**src/rtl/mul_div_unit.sv**
```systemverilog
// Iterative unsigned multiply/divide unit: one result bit per clock, with the result
// and destination register presented for register-file write-back on completion.
module mul_div_unit #(
    parameter int WIDTH      = 64,
    parameter int REG_ADDR_W = 5
) (
    input  logic                  clk,
    input  logic                  rst,
    input  logic                  start,
    input  logic [1:0]            op,
    input  logic [WIDTH-1:0]      operandA,
    input  logic [WIDTH-1:0]      operandB,
    input  logic [REG_ADDR_W-1:0] destReg,
    output logic                  busy,
    output logic                  done,
    output logic [WIDTH-1:0]      result,
    output logic [REG_ADDR_W-1:0] resultReg,
    output logic                  regWrite
);

    localparam int CNT_W = $clog2(WIDTH) + 1;

    typedef enum logic [1:0] {IDLE, MUL, DIV, DONE} stateT;

    stateT                  state;
    stateT                  stateNext;
    logic [1:0]             opLatched;
    logic [WIDTH-1:0]       operandBLatched;
    logic [REG_ADDR_W-1:0]  destLatched;
    logic [2*WIDTH-1:0]     acc;
    logic [2*WIDTH-1:0]     accNext;
    logic [CNT_W-1:0]       count;
    logic [WIDTH:0]         mulSum;
    logic [WIDTH:0]         divShifted;
    logic [WIDTH-1:0]       divDiff;
    logic                   divGeq;
    logic                   lastIter;
    logic                   divByZero;
    logic                   accept;
    logic                   enterDone;
    logic [WIDTH-1:0]       finalValue;

    // acc holds {partial product high, multiplier} for MUL and {remainder, dividend/quotient} for DIV
    always_comb begin
        mulSum     = {1'b0, acc[2*WIDTH-1:WIDTH]} + (acc[0] ? {1'b0, operandBLatched} : '0);
        divShifted = {acc[2*WIDTH-1:WIDTH], acc[WIDTH-1]};
        divGeq     = divShifted >= {1'b0, operandBLatched};
        divDiff    = divShifted[WIDTH-1:0] - operandBLatched;
        accNext    = acc;
        if (state == MUL) begin
            accNext = {mulSum, acc[WIDTH-1:1]};
        end else if (state == DIV) begin
            accNext = {(divGeq ? divDiff : divShifted[WIDTH-1:0]), acc[WIDTH-2:0], divGeq};
        end
    end

    assign lastIter  = (count == CNT_W'(WIDTH - 1));
    assign divByZero = (state == DIV) && (operandBLatched == '0);
    assign accept    = ((state == IDLE) || (state == DONE)) && start;

    always_comb begin
        stateNext = state;
        case (state)
            IDLE, DONE: begin
                if (start) begin
                    stateNext = op[1] ? DIV : MUL;
                end else begin
                    stateNext = IDLE;
                end
            end
            MUL: begin
                if (lastIter) begin
                    stateNext = DONE;
                end
            end
            DIV: begin
                if (divByZero || lastIter) begin
                    stateNext = DONE;
                end
            end
            default: stateNext = IDLE;
        endcase
    end

    assign enterDone = ((state == MUL) || (state == DIV)) && (stateNext == DONE);

    // op[0] selects the upper half in both modes: MULHI/REMU high, MULLO/DIVU low
    always_comb begin
        finalValue = opLatched[0] ? accNext[2*WIDTH-1:WIDTH] : accNext[WIDTH-1:0];
        if (divByZero) begin
            finalValue = opLatched[0] ? acc[WIDTH-1:0] : '1;
        end
    end

    always_ff @(posedge clk) begin
        if (rst) begin
            state <= IDLE;
        end else begin
            state <= stateNext;
        end
    end

    always_ff @(posedge clk) begin
        if (rst) begin
            opLatched       <= '0;
            operandBLatched <= '0;
            destLatched     <= '0;
            acc             <= '0;
            count           <= '0;
            result          <= '0;
            resultReg       <= '0;
        end else begin
            if (accept) begin
                opLatched       <= op;
                operandBLatched <= operandB;
                destLatched     <= destReg;
                acc             <= {{WIDTH{1'b0}}, operandA};
                count           <= '0;
            end else if ((state == MUL) || (state == DIV)) begin
                acc   <= accNext;
                count <= count + 1'b1;
            end
            if (enterDone) begin
                result    <= finalValue;
                resultReg <= destLatched;
            end
        end
    end

    assign busy     = (state == MUL) || (state == DIV);
    assign done     = (state == DONE);
    assign regWrite = done && (resultReg != '0);

endmodule

```
**config.mk**
```make
export PLATFORM = ihp-sg13g2
export DESIGN_NAME = mul_div_unit
export DESIGN_NICKNAME = d
export VERILOG_FILES = /design/src/rtl/mul_div_unit.sv
export SDC_FILE = /design/constraint.sdc
export NUM_CORES = 1
export LEC_CHECK = 0
export BUFFER_PORTS_ARGS = -buffer_cell sg13g2_buf_4
export CAP_MARGIN = 20
export CORE_ASPECT_RATIO = 0.5
export CORE_MARGIN = 25
export CORE_UTILIZATION = 40
export DETAILED_ROUTE_END_ITERATION = 7
export MAX_ROUTING_LAYER = Metal4
export PLACE_DENSITY = 0.53
export SLEW_MARGIN = 15
export SYNTH_ARGS = -nofsm -noshare
export SYNTH_HDL_FRONTEND = slang
export SYNTH_SLANG_ARGS = --single-unit
```
**constraint.sdc**
```tcl
create_clock -name clk -period 4.1 [get_ports clk]
set_input_delay 0.41 -clock clk [delete_from_list [all_inputs] [get_ports clk]]
set_output_delay 0.41 -clock clk [all_outputs]
set_load 0.02 [all_outputs]
```
==> results of run 1 <==
==> where the power goes <==
| group | internal (W) | total (W) | switching (W) |
|---|---|---|---|
| clock network | 0.00174 | 0.00274 | 0.000991 |
| logic | 0.00105 | 0.00292 | 0.00187 |
| registers | 0.00387 | 0.00408 | 0.000206 |
==> layout make-up <==
| class | count | area [um2] | share of cell area [%] |
|---|---|---|---|
| Timing Repair Buffer | 678 | 6450 | 11.50 |
| Antenna cell | 1 | 5.443 | 0.009701 |
| Clock buffer | 49 | 2223 | 3.961 |
| Inverter | 129 | 704.0 | 1.255 |
| Clock inverter | 1 | 10.89 | 0.01940 |
| Tie cell | 276 | 2003 | 3.570 |
| Sequential cell | 276 | 13520 | 24.10 |
| Multi-Input combinational cell | 3170 | 31190 | 55.59 |
==> layout by cell type, fill, tap and decap left out, drive strengths merged <==
cell type | synthesis | final
dfrbpq | 276 | 276
xor2 | 76 | 76
mux2 | 79 | 79
inv | 129 | 130
a22oi | 157 | 157
nor4 | 63 | 63
nand2 | 546 | 546
or3 | 21 | 21
and3 | 32 | 32
nor3 | 95 | 95
or2 | 43 | 43
nor2b | 123 | 123
o21ai | 402 | 402
nand2b | 127 | 127
antennanp | 0 | 1
buf | 560 | 727
a21oi | 329 | 329
nand4 | 67 | 67
tiehi | 1 | 276
nand3 | 134 | 134
a221oi | 82 | 82
nand3b | 41 | 41
xnor2 | 192 | 192
a21o | 81 | 81
and4 | 14 | 14
or4 | 17 | 17
and2 | 87 | 87
nor2 | 362 | 362
==> registers in the layout, indices dropped and copies added (netlist names) <==
name,flops
opLatched,1
operandBLatched,64
acc,128
destLatched,5
count,7
result,64
state,2
resultReg,5
==> stage by stage <==
step	hold slack [ns]	std cells	area [um2]	power, W
after floorplan	0.2777	4411	52560	0.006146
after global placement	0.2785	4527	53850	0.006938
after detailed placement	0.2835	4527	53850	0.006945
after CTS	0.2087	4577	56090	0.009673
after global routing	0.2229	4579	56100	0.01015
final	0.2863	4580	56110	0.009739
==> final timing paths <==
check / cells past startpoint / from / endpoint
worst min-delay path: 3 / operandB[37] / operandBLatched[37]$_SDFFE_PP0P_
worst min register to register: 2 / result[17]$_SDFFE_PP0P_ / result[17]$_SDFFE_PP0P_
worst max-delay path: 18 / operandBLatched[30]$_SDFFE_PP0P_ / result[20]$_SDFFE_PP0P_
worst max register to register: 18 / operandBLatched[30]$_SDFFE_PP0P_ / result[20]$_SDFFE_PP0P_
==> logic make-up after synthesis <==
kind of cell / count (synthesis) / synth area share [%]
other: 1 / 0.01435
flip-flops: 276 / 26.74
buffers and inverters: 689 / 11.57
XOR/XNOR: 268 / 7.694
AO/OA/AOI/OAI: 1051 / 20.93
multiplexers: 79 / 2.835
AND/OR/NAND/NOR: 1772 / 30.22
==> metal layers <==
metal | GRT usage (%) | wire length (um) | up-vias | share of wire, %
Metal5 | - | 0 | - | 0
Metal4 | 0.1334 | 6203 | 0 | 3.9
Metal3 | 23.02 | 83500 | 930 | 52
Metal2 | 24.92 | 69490 | 13930 | 44
Metal1 | - | - | 14820 | -
==> worst max-delay path: stages (launching register included) <==
cell and delay (ns):
dfrbpq_1 0.29, xnor2_1 0.17, nand3_1 0.20, nor4_2 0.27
nand3_1 0.30, nor2_1 0.11, o21ai_1 0.11, a221oi_1 0.19
buf_2 0.14, nand2_2 0.07, a21o_1 0.22, buf_1 0.19
buf_1 0.24, nor2_1 0.15, xnor2_1 0.09, o21ai_1 0.43
o21ai_1 0.20, a21o_1 0.16, a21oi_1 0.08
==> flow_metrics.tcl, run 1 <==
set metrics [dict create \
    routed_wl_um 159200 \
    drv_slew 0 \
    yosysUniqueCellTypes 38 \
    grt-ovfl-total 0 \
    post-cts-setup-buffers 0 \
    synthTopCellsByArea "dfrbpq_1 (27%), nand2_1 (7.8%), o21ai_1 (7.2%)" \
    ys_top_cells_by_count "nand2_1 (545), o21ai_1 (402), buf_1 (373)" \
    hold_viol 0 \
    cts_buffers 44 \
    cts-root-buf "buf_16" \
    worstPathArrival_ns 3.88 \
    clk_path_buf_depth 3 \
    syn_area_per_cell_um2 12.23 \
    fin_util_pct 44.79 \
    critical_path_class "flip-flop to flip-flop" \
    cts.reportedPaths.clkPinSlew_ns 0.03 \
    die_x_um 552.8 \
    nFillCells 8063 \
    hpwl_um 132400 \
    cap_viol_max_count 0 \
    status "complete, no violations" \
    portBuffers 209 \
    grt_pass1_wl_um 229400 \
    grt_start_max_net_pins 9 \
    h-tree-depth 3 \
    finClkSkew_ns 0.01452 \
    nets 4713 \
    vias_per_cell 6.480 \
    ys.flop_type "dfrbpq_1" \
    grt_pass1_vias 29850 \
    dp_slack_ns 0.2454 \
    drv_fanout 0 \
    nWellTaps 0 \
    p_leak_nw 4520 \
    rsz0062_at_grt "false" \
    track_usage_pct 16.58 \
    ys_seq_area_share_pct 26.74 \
    powerDensity_nw_per_um2 173.6 \
    cts_hold_buf 0 \
    vias 29680 \
    clkSinkCount 276 \
    drt_iter0_drc 1850 \
    path_max_fanout 8 \
    cts_tree "done" \
    tightest_slew_ns 0.7061 \
    area.growth.synth_to_final_pct 10.96 \
    fin_crit_sh_pct 90.88 \
    fin_crit_ns 3.726 \
    ys_warn_count 1 \
    antenna_found_initial 0 \
    routedWlPerCell_um 34.76 \
    clk_latency_ns 0.30 \
    yosysTopAreaCell "dfrbpq_1" \
    drc_errors 0 \
    cts_resized 0 \
    die-area_um2 166600 \
    fp.coreArea_um2 125300 \
    ios 210 \
    syn_area_um2 50570 \
    ir_worst_vdd_mv 3.841 \
    synth_top_area_share_pct 26.74 \
    finalSetupTns_ns 0 \
    ant_nets 0 \
    initial_core_util_pct 40.37 \
    finalWorstSetupSlack_ns 0.3740 \
    first_pass_iters 5 \
    hold_path.class "input port to flip-flop" \
    max_freq_ghz 0.2684 \
    gp_congestion 0.6720 \
    critical_path_required_ns 4.26 \
    drive_above_1_share_pct 6.224 \
    critPathCaptureType "flip-flop" \
    die_h_um 301.4 \
    start_kind "flip-flop" \
    synth.most_common_cell "nand2_1" \
    max_slew_margin_pct 71.84 \
    fp-row-count 66 \
    reg2reg_slack_ns 0.37 \
    synth_cells 4136 \
    ys_seq_elements 276 \
    setup_viol 0 \
]
(Power assumes the default switching activity.)
==> run 2: changes to the inputs <==
Settings changed: GPL_TIMING_DRIVEN set to 0.
Clock period 4.1 ns to 4.75 ns, I/O delays scaled along.
==> flow_metrics.tcl, run 2 (synthesis gave the netlist of run 1 again) <==
set metrics [dict create \
    status "finished, violations left" \
    violations "negative setup slack" \
    wl_metal4_um 17260 \
    powerDensity_nw_per_um2 151.3 \
    critPathTopFamily "buffers and inverters" \
    crit_start "state[0]$_SDFF_PP0_" \
    hold_path.class "flip-flop to flip-flop" \
    top_regs "acc: 128 flops, operandBLatched: 64 flops, result: 64 flops" \
    clk_path_buf_depth 3 \
    cap_viol_max_count 0 \
    h-tree-depth 3 \
    vias_per_cell 6.780 \
    crit_path_max_incr_delay_ns 0.46 \
    drv_fanout 0 \
    fp-row-count 66 \
    grt_pass1_wl_um 288300 \
    drt_iter0_drc 3430 \
    intPower_w 0.006001 \
    hold_viol 0 \
    die_h_um 301.4 \
    hold_slack_ns 0.2911 \
    finClkSkew_ns 0.01923 \
    setup_viol 5 \
    ant_nets 0 \
    grt_pass1_vias 32260 \
    routedWlPerCell_um 42.35 \
    clkSinkCount 276 \
    critical_path_class "flip-flop to flip-flop" \
    drc_errors 0 \
    mostFrequentLayoutCells "buf_1 (667), nand2_1 (544), o21ai_1 (402)" \
    grt-ovfl-total 0 \
    tightest_slew_ns 0.9136 \
    rsz0062_at_grt "false" \
    fin_util_pct 48.34 \
    nFillCells 7933 \
    nWellTaps 0 \
    track_usage_pct 22.13 \
    path_common_cell "buf_1" \
    regMostFlops "acc" \
    max_freq_ghz 0.2069 \
    cts.reportedPaths.clkPinSlew_ns 0.03 \
    drv_slew 0 \
    die_x_um 552.8 \
    p_leak_nw 4288 \
    cts_buffers 44 \
    portBuffers 207 \
    ios 210 \
    fin_crit_ns 4.833 \
    power.share.clock_pct 26.0 \
    drive_above_1_share_pct 10.15 \
    path_max_fanout 8 \
    antenna_found_initial 1 \
    cts-root-buf "buf_16" \
    vias 33940 \
    finalSetupTns_ns -0.2452 \
    combPwrFrac_pct 37.1 \
    grt_start_max_net_pins 9 \
    clk_latency_ns 0.31 \
    hpwl_um 176900 \
    cts_tree "done" \
    dp_slack_ns -2.425 \
    whs_path_depth 2 \
    power_switching_share_pct 34.43 \
    die-area_um2 166600 \
    switchingPower_w 0.003154 \
    worstPathArrival_ns 4.97 \
    critPathCaptureType "flip-flop" \
    largest_reg_flops 128 \
    finalWorstSetupSlack_ns -0.08348 \
    reg2reg_depth 17 \
    path_cells "buf_2, buf_1, nor2b_1, buf_1, buf_1, nor2_1, buf_1, buf_1, buf_1, buf_1, buf_2, buf_1, buf_2, buf_1, buf_1, nor2_1, nor3_1" \
    critPathSlowestCell "buf_1" \
    fin_crit_sh_pct 101.8 \
    seqPwrFrac_pct 36.9 \
    final_common_cell "buf_1" \
    worstHoldStart "result[22]$_SDFFE_PP0P_" \
    initial_core_util_pct 40.37 \
    routed_wl_um 212000 \
    wl_metal3_um 109700 \
    reg2reg_slack_ns -0.08 \
    max_slew_margin_pct 63.56 \
    gp_congestion 0.6945 \
    critical_path_required_ns 4.89 \
    reg2reg_to "acc[0]$_SDFFE_PP0P_" \
    timing.rr.start "state[0]$_SDFF_PP0_" \
    critPathBufInv 13 \
    whs_endpoint "result[22]$_SDFFE_PP0P_" \
    wl_metal2_um 85000 \
    first_pass_iters 5 \
    ir_worst_vdd_mv 5.479 \
    fp.coreArea_um2 125300 \
    nets 5137 \
    area.growth.synth_to_final_pct 19.74 \
    start_kind "flip-flop" \
]
==> run 2: worst register-to-register path: stages (launching register included) <==
cell      delay [ns]
dfrbpq_1        0.16
buf_2           0.12
buf_1           0.27
nor2b_1         0.14
buf_1           0.21
buf_1           0.32
nor2_1          0.11
buf_1           0.24
buf_1           0.35
buf_1           0.46
buf_1           0.38
buf_2           0.35
buf_1           0.33
buf_2           0.31
buf_1           0.28
buf_1           0.36
nor2_1          0.11
nor3_1          0.17
==> run 2: metal layers <==
metal / up-vias / GRT usage, % / share of wire, %
Metal5: - / - / 0
Metal2: 16110 / 33.22 / 40
Metal1: 15700 / - / -
Metal3: 2136 / 30.05 / 52
Metal4: 0 / 1.067 / 8.1
==> run 2: how the worst max path moves through the flow <==
stage / to / slack, ns / cells past startpoint
2_1_floorplan: result[61]$_SDFFE_PP0P_ / 2.11 / 23
3_3_place_gp: result[31]$_SDFFE_PP0P_ / 0.78 / 19
3_5_place_dp: result[46]$_SDFFE_PP0P_ / -2.43 / 28
4_1_cts: result[48]$_SDFFE_PP0P_ / 0.006 / 23
5_1_grt: result[23]$_SDFFE_PP0P_ / 0.007 / 30
6_report: acc[0]$_SDFFE_PP0P_ / -0.08 / 17
==> run 2: layout make-up <==
cell class	count	area, um2	area share, %
antenna	3	16.33	0.02697
multi-input combinational	3170	31210	51.55
buffer	560	5144	8.495
inverter	129	704.0	1.163
tie	276	2003	3.308
timing repair buffer	542	5715	9.439
sequential	276	13520	22.33
clock buffer	49	2223	3.671
clock inverter	1	10.89	0.01798
==> run 2: stage by stage <==
step           area [um2]  power, W  cells
6_report            60550  0.009159   5006
5_1_grt             60530  0.009411   5003
4_1_cts             60390  0.008946   4996
3_5_place_dp        57840  0.006548   4931
3_3_place_gp        55570  0.006353   4618
2_1_floorplan       52560  0.005305   4411
==> run 2: repair_timing <==
action                                  4_1_cts  5_1_grt
setup buffers                                15        7
hold buffers                                  0        0
gates resized for setup                      28       12
endpoints found under the setup margin      104       72
pin swaps                                     7        5
==> run 2: power groups by stage <==
stage,clock network [W],registers [W],logic [W]
3_5_place_dp,0,0.00340,0.00315
2_1_floorplan,0,0.00339,0.00192
3_3_place_gp,0,0.00340,0.00295
6_report,0.00238,0.00338,0.00340
5_1_grt,0.00247,0.00338,0.00356
4_1_cts,0.00237,0.00338,0.00320
==> run 3: changes to the inputs <==
Settings changed: SETUP_SLACK_MARGIN set to 0.3.
==> flow_metrics.tcl, run 3 (synthesis gave the netlist of run 1 again) <==
set metrics [dict create \
    hold_path.class "flip-flop to flip-flop" \
    largest_reg_flops 128 \
    grt_pass1_vias 32260 \
    h-tree-depth 3 \
    die-area_um2 166600 \
    drv_fanout 0 \
    path_cells "buf_2, buf_1, nor2b_1, buf_1, buf_2, nor2_1, buf_1, buf_1, buf_2, buf_1, buf_2, buf_1, buf_2, buf_1, buf_2, nor2_1, nor3_1" \
    fp-row-count 66 \
    vias 33830 \
    fp.coreArea_um2 125300 \
    status "complete, no violations" \
    dp_slack_ns -2.425 \
    area.growth.synth_to_final_pct 20.10 \
    cts-root-buf "buf_16" \
    path_max_fanout 8 \
    p_leak_nw 4279 \
    ir_worst_vdd_mv 5.497 \
    powerDensity_nw_per_um2 151.3 \
    track_usage_pct 22.14 \
    max_freq_ghz 0.2223 \
    cts_tree "done" \
    clk_latency_ns 0.30 \
    grt_start_max_net_pins 9 \
    ios 210 \
    fin_crit_ns 4.498 \
    crit_path_max_incr_delay_ns 0.37 \
    nWellTaps 0 \
    top_regs "acc: 128 flops, operandBLatched: 64 flops, result: 64 flops" \
    drv_slew 0 \
    antenna_found_initial 1 \
    clk_path_buf_depth 3 \
    ant_nets 0 \
    die_h_um 301.4 \
    max_slew_margin_pct 64.77 \
    finalWorstSetupSlack_ns 0.2524 \
    nFillCells 7928 \
    vias_per_cell 6.750 \
    fin_crit_sh_pct 94.69 \
    critPathCaptureType "flip-flop" \
    grt-ovfl-total 0 \
    path_common_cell "buf_1" \
    wl_metal4_um 16620 \
    cts_buffers 44 \
    critical_path_required_ns 4.88 \
    critical_path_class "flip-flop to flip-flop" \
    die_x_um 552.8 \
    drive_above_1_share_pct 10.44 \
    tightest_slew_ns 0.8835 \
    drt_iter0_drc 3391 \
    routed_wl_um 212100 \
    hpwl_um 176900 \
    gp_congestion 0.6945 \
    finClkSkew_ns 0.01903 \
    cts_hold_buf 0 \
    routedWlPerCell_um 42.32 \
    hold_viol 0 \
    finalSetupTns_ns 0 \
    first_pass_iters 7 \
    initial_core_util_pct 40.37 \
    worstPathArrival_ns 4.63 \
    final_common_cell "buf_1" \
    clkSinkCount 276 \
    drc_errors 0 \
    cts.reportedPaths.clkPinSlew_ns 0.03 \
    start_kind "flip-flop" \
    nets 5145 \
    setup_viol 0 \
    regMostFlops "acc" \
    rsz0062_at_grt "true" \
    mostFrequentLayoutCells "buf_1 (662), nand2_1 (544), o21ai_1 (402)" \
    critPathSlowestCell "buf_2" \
    wl_metal2_um 85750 \
    grt_pass1_wl_um 288400 \
    cap_viol_max_count 0 \
    portBuffers 207 \
    wl_metal3_um 109800 \
]
[run 3: changes by cell type in the layout (fill, tap and decap cells not counted), sizes merged]
cell | previous run | this run
buf | 1151 | 1159
antennanp | 3 | 1
[run 3: metrics by stage]
stage	utilization [%]	std cells	hold slack (ns)	area, um2	total power, W
CTS	48.32	5002	0.2486	60530	0.008968
global route	48.48	5011	0.2656	60730	0.009443
finish	48.48	5012	0.2932	60730	0.009187
floorplan	-	4411	0.2777	52560	0.005305
global placement	44.36	4618	0.2781	55570	0.006353
detailed placement	46.18	4931	0.2841	57840	0.006548
[run 3: worst paths after layout]
kind / from / to / slack [ns] / cells after the start
hold / removal: result[22]$_SDFFE_PP0P_ / result[22]$_SDFFE_PP0P_ / 0.29 / 2
setup / recovery: state[0]$_SDFF_PP0_ / acc[0]$_SDFFE_PP0P_ / 0.25 / 17
setup reg to reg: state[0]$_SDFF_PP0_ / acc[0]$_SDFFE_PP0P_ / 0.25 / 17
hold reg to reg: result[22]$_SDFFE_PP0P_ / result[22]$_SDFFE_PP0P_ / 0.29 / 2
[run 3: worst max-delay path, delay by kind of cell (launching register included)]
kind	cells	cell delay, ns
buffers and inverters	13	3.67
AND/OR/NAND/NOR	4	0.48
flip-flops	1	0.16
[run 3: power breakdown]
group / internal, W / switching [W] / total (W)
Sequential: 0.00334 / 0.0000353 / 0.00338
Combinational: 0.00118 / 0.00225 / 0.00343
Clock: 0.00150 / 0.000870 / 0.00238
Total: 0.00603 / 0.00316 / 0.00919
[run 3: layout make-up]
| class | count | area [um2] | share of cell area [%] |
|---|---|---|---|
| antenna | 1 | 5.443 | 0.008963 |
| multi-input combinational | 3170 | 31220 | 51.40 |
| timing repair buffer | 550 | 5886 | 9.692 |
| clock buffer | 49 | 2223 | 3.660 |
| sequential | 276 | 13520 | 22.26 |
| clock inverter | 1 | 10.89 | 0.01793 |
| buffer | 560 | 5158 | 8.494 |
| inverter | 129 | 705.8 | 1.162 |
| tie | 276 | 2003 | 3.298 |
[run 3: what timing repair did]
| action | CTS | global route |
|---|---|---|
| pin swaps | 12 | 7 |
| setup endpoints to repair | 123 | 79 |
| setup buffers | 21 | 9 |
| cloned | 0 | 0 |
| gates resized for setup | 41 | 18 |
[run 3: layer usage]
| layer | vias up | part of all wire [%] | GRT usage (%) |
|---|---|---|---|
| Metal1 | 15720 | - | - |
| Metal5 | - | 0 | - |
| Metal4 | 0 | 7.8 | 1.120 |
| Metal2 | 16080 | 40 | 33.19 |
| Metal3 | 2031 | 52 | 30.07 |
